File: config.mk
export PLATFORM = ihp-sg13g2
export DESIGN_NAME = tdm_slot_sequencer
export DESIGN_NICKNAME = d
export VERILOG_FILES = /design/src/rtl/tdm_slot_sequencer_pkg.sv /design/src/rtl/tdm_slot_sequencer_stream_reg.sv /design/src/rtl/tdm_slot_sequencer.sv
export SDC_FILE = /design/constraint.sdc
export NUM_CORES = 1
export LEC_CHECK = 0
export BUFFER_PORTS_ARGS = -buffer_cell sg13g2_buf_4
export CORE_ASPECT_RATIO = 0.6
export CORE_UTILIZATION = 27
export CTS_BUF_LIST = sg13g2_buf_8
export DETAILED_ROUTE_END_ITERATION = 10
export HOLD_SLACK_MARGIN = 0.08
export SYNTH_ARGS = -nofsm -noshare
export SYNTH_HDL_FRONTEND = slang
export SYNTH_SLANG_ARGS = --single-unit
File: constraint.sdc
create_clock -name clk -period 0.99 [get_ports clk]
set_input_delay 0.0495 -clock clk [delete_from_list [all_inputs] [get_ports clk]]
set_output_delay 0.0495 -clock clk [all_outputs]
set_load 0.05 [all_outputs]
File: src/rtl/tdm_slot_sequencer_pkg.sv
// Shared definitions for the TDM slot sequencer.
//   state_t    : frame-alignment state (HUNT searching for SOF, LOCK aligned)
//   addr_width : slot-index width for a given slot count (at least 1 bit)
package tdm_slot_sequencer_pkg;

   typedef enum logic {
      HUNT = 1'b0,
      LOCK = 1'b1
   } state_t;

   function automatic int addr_width(input int ch);
      return (ch > 1) ? $clog2(ch) : 1;
   endfunction

endpackage

File: src/rtl/tdm_slot_sequencer_stream_reg.sv
// Single-entry valid/ready output register carrying a word plus its slot index.
// Ports:
//   clk, rst     : clock, asynchronous active-high reset
//   load_i       : capture data_i/addr_i this cycle (caller guarantees room)
//   data_i       : word to capture
//   addr_i       : slot index to capture
//   out_ready_i  : downstream consumes when out_valid_o is high
//   out_valid_o  : register holds a word
//   out_data_o   : held word
//   out_addr_o   : held slot index
module tdm_slot_sequencer_stream_reg #(
   parameter int DWIDTH = 3,
   parameter int AW     = 1
) (
   input  logic              clk,
   input  logic              rst,
   input  logic              load_i,
   input  logic [DWIDTH-1:0] data_i,
   input  logic [AW-1:0]     addr_i,
   input  logic              out_ready_i,
   output logic              out_valid_o,
   output logic [DWIDTH-1:0] out_data_o,
   output logic [AW-1:0]     out_addr_o
);

   logic              valid_q;
   logic [DWIDTH-1:0] data_q;
   logic [AW-1:0]     addr_q;

   // A load wins over a consume, so a simultaneous consume+load keeps valid high
   // with the new word; without a load the payload is held untouched.
   always_ff @(posedge clk or posedge rst) begin
      if (rst) begin
         valid_q <= 1'b0;
         data_q  <= '0;
         addr_q  <= '0;
      end else if (load_i) begin
         valid_q <= 1'b1;
         data_q  <= data_i;
         addr_q  <= addr_i;
      end else if (out_ready_i) begin
         valid_q <= 1'b0;
      end
   end

   assign out_valid_o = valid_q;
   assign out_data_o  = data_q;
   assign out_addr_o  = addr_q;

endmodule

File: src/rtl/tdm_slot_sequencer.sv
// TDM slot sequencer: tracks frame alignment of a word stream using a
// start-of-frame marker, tags each word with its slot index and presents it as
// a registered valid/ready stream for the channel demultiplexor.
// Ports:
//   clk, rst   : clock, asynchronous active-high reset
//   in_data    : TDM word
//   in_sof     : word is slot 0 of a frame
//   in_valid   : input word present
//   in_ready   : input word accepted when in_valid && in_ready
//   out_data   : registered word (demultiplexor in)
//   out_addr   : registered slot index (demultiplexor addr)
//   out_valid  : output word present
//   out_ready  : downstream consumes when out_valid && out_ready
//   locked     : registered, high while in LOCK
//   sync_err   : registered one-cycle pulse per alignment error
//   frame_cnt  : completed frames, wraps modulo 2^FCNT_W
module tdm_slot_sequencer
   import tdm_slot_sequencer_pkg::*;
#(
   parameter int DWIDTH      = 3,
   parameter int CH_NUM      = 2,
   parameter bit REQUIRE_SOF = 1'b1,
   parameter int FCNT_W      = 16,
   localparam int AW         = addr_width(CH_NUM)
) (
   input  logic              clk,
   input  logic              rst,
   input  logic [DWIDTH-1:0] in_data,
   input  logic              in_sof,
   input  logic              in_valid,
   output logic              in_ready,
   output logic [DWIDTH-1:0] out_data,
   output logic [AW-1:0]     out_addr,
   output logic              out_valid,
   input  logic              out_ready,
   output logic              locked,
   output logic              sync_err,
   output logic [FCNT_W-1:0] frame_cnt
);

   localparam logic [AW-1:0]     SLOT_ONE  = AW'(1);
   localparam logic [AW-1:0]     SLOT_LAST = AW'(CH_NUM - 1);
   localparam logic [FCNT_W-1:0] FCNT_ONE  = FCNT_W'(1);

   state_t            state_q, state_d;
   logic [AW-1:0]     slot_q, slot_d;
   logic [FCNT_W-1:0] fcnt_q, fcnt_d;
   logic              err_q, err_d;
   logic              locked_q;

   logic              accept;
   logic              load;
   logic [AW-1:0]     load_addr;

   assign accept = in_valid && in_ready;

   // State register
   always_ff @(posedge clk or posedge rst) begin
      if (rst) begin
         state_q <= HUNT;
      end else begin
         state_q <= state_d;
      end
   end

   // Next-state logic, including slot/frame bookkeeping and load decisions
   always_comb begin
      state_d   = state_q;
      slot_d    = slot_q;
      fcnt_d    = fcnt_q;
      err_d     = 1'b0;
      load      = 1'b0;
      load_addr = '0;
      unique case (state_q)
         HUNT: begin
            // Non-SOF words are discarded while searching for alignment.
            if (accept && in_sof) begin
               load    = 1'b1;
               slot_d  = SLOT_ONE;
               state_d = LOCK;
            end
         end
         LOCK: begin
            if (accept) begin
               if (in_sof && (slot_q != '0)) begin
                  // Early SOF: realign on this word, the short frame is not counted.
                  err_d  = 1'b1;
                  load   = 1'b1;
                  slot_d = SLOT_ONE;
               end else if (REQUIRE_SOF && !in_sof && (slot_q == '0)) begin
                  // Missing SOF: drop the word but leave any pending output to drain.
                  err_d   = 1'b1;
                  state_d = HUNT;
               end else begin
                  load      = 1'b1;
                  load_addr = slot_q;
                  if (slot_q == SLOT_LAST) begin
                     slot_d = '0;
                     fcnt_d = fcnt_q + FCNT_ONE;
                  end else begin
                     slot_d = slot_q + SLOT_ONE;
                  end
               end
            end
         end
         default: state_d = HUNT;
      endcase
   end

   // Output logic: HUNT always accepts (it only discards or loads a frame start);
   // LOCK accepts only when the output register can take a word this cycle.
   always_comb begin
      in_ready = 1'b1;
      if (state_q == LOCK) begin
         in_ready = !out_valid || out_ready;
      end
   end

   always_ff @(posedge clk or posedge rst) begin
      if (rst) begin
         slot_q   <= '0;
         fcnt_q   <= '0;
         err_q    <= 1'b0;
         locked_q <= 1'b0;
      end else begin
         slot_q   <= slot_d;
         fcnt_q   <= fcnt_d;
         err_q    <= err_d;
         locked_q <= (state_d == LOCK);
      end
   end

   tdm_slot_sequencer_stream_reg #(
      .DWIDTH (DWIDTH),
      .AW     (AW)
   ) u_stream_reg (
      .clk         (clk),
      .rst         (rst),
      .load_i      (load),
      .data_i      (in_data),
      .addr_i      (load_addr),
      .out_ready_i (out_ready),
      .out_valid_o (out_valid),
      .out_data_o  (out_data),
      .out_addr_o  (out_addr)
   );

   assign locked    = locked_q;
   assign sync_err  = err_q;
   assign frame_cnt = fcnt_q;

endmodule

==> flow_summary.ini, run 1 <==
[worst_hold_path]
hp-class = in2reg
worstHoldEndpoint = u_stream_reg.out_data_o[0]
worstHoldPathCells = 2
min_from = in_data[0]

[grt]
grt_max_degree = 9
overflow = 0
grt_pass1_wl_um = 6540
track_usage = 0.0407
grt.busiest_layer = Metal2
gr-usage-metal3 = 0.0636
first_global_vias = 996
global_route.usage.metal4 = 0.00217
antenna_found_initial = 0
use_metal2 = 0.102

[cts]
clk_path_buf_depth = 2
cts_tree = built
root_buffer = buf_8
cts_buffers = 5
clock_sinks = 24
clk_pin_slew_worst_paths_ps = 30
htreeDepth = 2
clk_latency_ps = 150

[timing]
fin_skew_ps = 4.33
tns_ps = -17.3
min_period_over_period = 1.02
grt_setup_unrepaired = yes
fin_hold_ws_ps = 96.6
slew_violations = 0
fin_ws_ps = -17.3
worstMarginPinSlew_ps = 207
max_slew_margin = 0.917
min_period_ps = 1010
hold_viol = 0
drv_fanout = 0
setup_viol = 1
timing.fmax_mhz = 993

[placement]
io_buffer_count = 31
dp_hpwl_um = 3240
routabilityCongestion = 0.475

[power]
switching_share = 0.260
power_frac_seq = 0.536
power.leakage_uw = 0.289
power_density_nw_per_um2 = 1050
ir_drop_uv = 5720
clkPwrFrac = 0.215
p_int_uw = 2200
pwr-share-comb = 0.250
p_switching_uw = 774

[final_layout]
multi_input_area_um2 = 795
finalNetCount = 163
regArea_um2 = 1190
final_util = 0.397
fill_cells = 438
syn2layout_area_growth_pct = 40.6
antennaDiodeCount = 0
final_layout_size_suffix_gt1_frac = 0.404

[yosys]
syn-instance-count = 95
synth_ff_type = dfrbpq_1
synth_most_common_cell = dfrbpq_1
yosysTopAreaCell = dfrbpq_1
yosysSeqAreaShare = 0.584
synth_top_area_frac = 0.584
ys_seq_elements = 24
ys_types = 26
synthTopCellsByCount = dfrbpq_1 (24), xnor2_1 (9), xor2_1 (8)
syn-cell-area_um2 = 2010
synth_area_leaders = dfrbpq_1 (58%), xnor2_1 (6.5%), xor2_1 (5.8%)
yosysWarnings = 1
syn_avg_cell_area_um2 = 21.2
synth_fp_nets = 103

[worst_setup_path]
end_kind = flip-flop
reg2reg_slack_ps = -20
reg2reg_depth = 5
rr_startpoint = u_stream_reg.out_valid_o
crit_required_ps = 1010
critPathLaunchType = flip-flop
timing.rr.end = frame_cnt[15]
cp_max_fo = 3
worstSetupPathType = reg2reg
arrival_ps = 1030

[route]
via_per_inst = 5.65
wl_per_cell_um = 26.1
drc_errors = 0
ant_nets = 0
drt_iter0_drc = 105
firstDrtPassIters = 4
dr_total_vias = 881
routed_wl_um = 4060

[floorplanning]
placeableCoreArea_um2 = 7130
dieHeight_um = 102
tap_cells = 0
start_util = 0.282
die_w_um = 146
rows = 17
io_pins = 32
die-area_um2 = 14900

[run]
drv_cap = 0

[status]
violations = setup timing
run_status = finished with violations
==> worst max-delay path, stage by stage (launching register included) <==
cell and delay [ps]:
dfrbpq_2 190, nor2b_2 100, or4_1 240, buf_2 120, nor3_2 110, xor2_1 130
==> registers in the layout, summed over array words and instances, names as in the netlist <==
name and cells:
frame_cnt 16, locked 1, slot_q 1, sync_err 1, u_stream_reg.out_addr_o 1, u_stream_reg.out_data_o 3, u_stream_reg.out_valid_o 1
==> power groups by stage <==
stage	Sequential (uW)	Clock (uW)	Combinational, uW
3_3_place_gp	1610	0	678
2_1_floorplan	1870	0	140
6_report	1590	638	741
4_1_cts	1590	654	729
3_5_place_dp	1620	0	690
5_1_grt	1600	698	787
==> layer usage <==
metal	vias to the layer above	wire [um]
Metal5	-	0
Metal2	405	2150
Metal1	466	-
Metal3	10	1820
Metal4	0	95
==> area by class of cell <==
class	count	share of cell area
clock buffer	5	0.0417
clock inverter	3	0.00577
inverter	5	0.00962
multi-input combinational	64	0.281
sequential	24	0.421
timing repair buffer	55	0.241
==> worst max-delay path by stage <==
stage                              from                         end  slack, ps
5_1_grt                    frame_cnt[2]               frame_cnt[15]        -80
3_3_place_gp               frame_cnt[0]               frame_cnt[13]        -30
4_1_cts                    frame_cnt[2]               frame_cnt[13]        -30
6_report       u_stream_reg.out_valid_o               frame_cnt[15]        -20
3_5_place_dp               frame_cnt[0]               frame_cnt[13]        -50
2_1_floorplan                    locked  u_stream_reg.out_data_o[0]       -350
==> metrics by stage <==
step / setup slack (ps) / cells / instance area, um2 / power (uW)
after floorplan: -352 / 95 / 2040 / 2010
final: -17.3 / 156 / 2830 / 2970
after CTS: -30.9 / 155 / 2800 / 2970
after global routing: -79.0 / 156 / 2830 / 3090
after detailed placement: -49.9 / 141 / 2600 / 2310
after global placement: -27.5 / 141 / 2600 / 2290
==> cell families (layout without fill, tap and decap cells) <==
group / after synthesis / count (layout) / synth area share
multiplexers: 3 / 3 / 0.0271
XOR/XNOR: 17 / 17 / 0.123
AO/OA/AOI/OAI: 5 / 5 / 0.0234
buffers and inverters: 7 / 68 / 0.0252
flip-flops: 24 / 24 / 0.584
AND/OR/NAND/NOR: 39 / 39 / 0.217
==> placed cells by master (no fill, tap or decap), types with 2 or more instances in the layout <==
| master | instances |
|---|---|
| nand2_1 | 6 |
| buf_8 | 7 |
| nor2_1 | 2 |
| nand4_1 | 6 |
| xnor2_1 | 9 |
| nand3_1 | 4 |
| and3_1 | 2 |
| buf_1 | 16 |
| inv_1 | 8 |
| buf_2 | 4 |
| o21ai_1 | 2 |
| nor4_2 | 2 |
| mux2_1 | 3 |
| buf_4 | 32 |
| xor2_1 | 8 |
| dfrbpq_2 | 9 |
| a21oi_1 | 2 |
| dfrbpq_1 | 15 |
| nor3_2 | 5 |
| and2_1 | 3 |
==> timing repair <==
item | in CTS | in global routing
cloned | 0 | 0
gates resized for setup | 1 | 2
endpoints found under the hold margin | 1 | 0
pin swaps | 5 | 5
setup buffers | 5 | 1
hold buffers | 1 | 0
setup endpoints to repair | 7 | 12
Power figures use the tool's default switching activity.
==> inputs of run 2 (changes only) <==
Settings changed: SETUP_SLACK_MARGIN set to 0.02.
==> flow_summary.ini, run 2 (synthesis gave the netlist of run 1 again) <==
[status]
run_status = finished clean

[timing]
setup_viol = 0
timing.fmax_mhz = 1050
drv_fanout = 0
worstMarginPinSlew_ps = 226
max_slew_margin = 0.910
fin_hold_ws_ps = 98.7
tns_ps = 0
min_period_over_period = 0.964
hold_viol = 0
grt_setup_unrepaired = yes
fin_skew_ps = 2.01
fin_ws_ps = 35.6
slew_violations = 0
min_period_ps = 954

[cts]
root_buffer = buf_8
clk_pin_slew_worst_paths_ps = 30
clk_latency_ps = 140
cts_tree = built
clock_sinks = 24
cts_buffers = 5
clk_path_buf_depth = 2
htreeDepth = 2

[grt]
track_usage = 0.0383
first_global_vias = 876
antenna_found_initial = 0
grt_max_degree = 9
overflow = 0
grt_pass1_wl_um = 6200

[floorplanning]
dieHeight_um = 102
rows = 17
die_w_um = 146
die-area_um2 = 14900
tap_cells = 0
io_pins = 32
start_util = 0.282
placeableCoreArea_um2 = 7130

[final_layout]
syn2layout_area_growth_pct = 41.3
layout_common_cells = buf_4 (33), buf_1 (21), dfrbpq_1 (13), dfrbpq_2 (11), xnor2_1 (9)
antennaDiodeCount = 0
final_layout_size_suffix_gt1_frac = 0.411
largest_reg_flops = 16
final_cell_area_um2 = 2840
finalNetCount = 167
layout_commonest_cell = buf_4

[placement]
dp_slack_ps = -8.26
placed_area_um2 = 2590
io_buffer_count = 31
dp_hpwl_um = 3010
routabilityCongestion = 0.474

[route]
wl_metal3_um = 1520
drt_iter0_drc = 67
drc_errors = 0
ant_nets = 0
drt-metal2-wl_um = 2470
firstDrtPassIters = 4
routed_wl_um = 4030
wl_per_cell_um = 25.5
via_per_inst = 5.41
wl_metal4_um = 35
dr_total_vias = 854
topRoutingLayerUsed = Metal4

[worst_setup_path]
cp_max_fo = 7
worstSetupPathType = reg2reg
rr_startpoint = frame_cnt[4]
crit_required_ps = 1010
arrival_ps = 980
timing.rr.end = frame_cnt[13]
reg2reg_slack_ps = 40
critPathLaunchType = flip-flop
reg2reg_depth = 5
end_kind = flip-flop

[power]
power.leakage_uw = 0.290
power_density_nw_per_um2 = 1050
ir_drop_uv = 14100

[worst_hold_path]
hp-class = in2reg
worstHoldEndpoint = u_stream_reg.out_data_o[2]
worstHoldPathCells = 2
min_from = in_data[2]

[run]
drv_cap = 0
run 2: layer usage:
layer | up-vias | global-route usage
Metal2 | 376 | 0.107
Metal4 | 0 | 0
Metal5 | - | 0
Metal3 | 7 | 0.0528
Metal1 | 471 | -
run 2: worst max path at each step:
stage | start | endpoint | cells after the start
2_1_floorplan | locked | u_stream_reg.out_data_o[0] | 4
3_3_place_gp | locked | frame_cnt[13] | 5
3_5_place_dp | locked | frame_cnt[13] | 5
4_1_cts | u_stream_reg.out_valid_o | frame_cnt[13] | 5
5_1_grt | frame_cnt[0] | frame_cnt[13] | 5
6_report | frame_cnt[4] | frame_cnt[13] | 5
run 2: through the flow:
stage          total power, uW   util  std cells
6_report                  2970  0.399        158
5_1_grt                   3080  0.399        158
4_1_cts                   2950  0.388        149
3_5_place_dp              2320  0.363        138
3_3_place_gp              2290  0.363        138
2_1_floorplan             2010      -         95
run 2: timing repair:
item / CTS / global route
hold buffers: 1 / 0
setup endpoints to repair: 6 / 15
gates resized for setup: 1 / 4
pin swaps: 3 / 7
setup buffers: 4 / 9
hold endpoints to repair: 1 / 0
run 2: layout make-up:
cell class	count	area, um2
Fill cell	428	4280
Sequential cell	24	1200
Multi-Input combinational cell	64	798
Timing Repair Buffer	59	699
Clock buffer	5	118
Inverter	5	27.2
Clock inverter	1	5.44
run 2: worst max-delay path: stages (launching register included):
cell and delay, ps:
dfrbpq_2 180, nand2_1 70, or4_1 240, buf_8 100
nor4_2 130, xor2_1 120
run 2: power breakdown:
part           switching [uW]  internal [uW]
Clock                     247            376
Combinational             458            298
Sequential               65.2           1530
Total                     770           2200
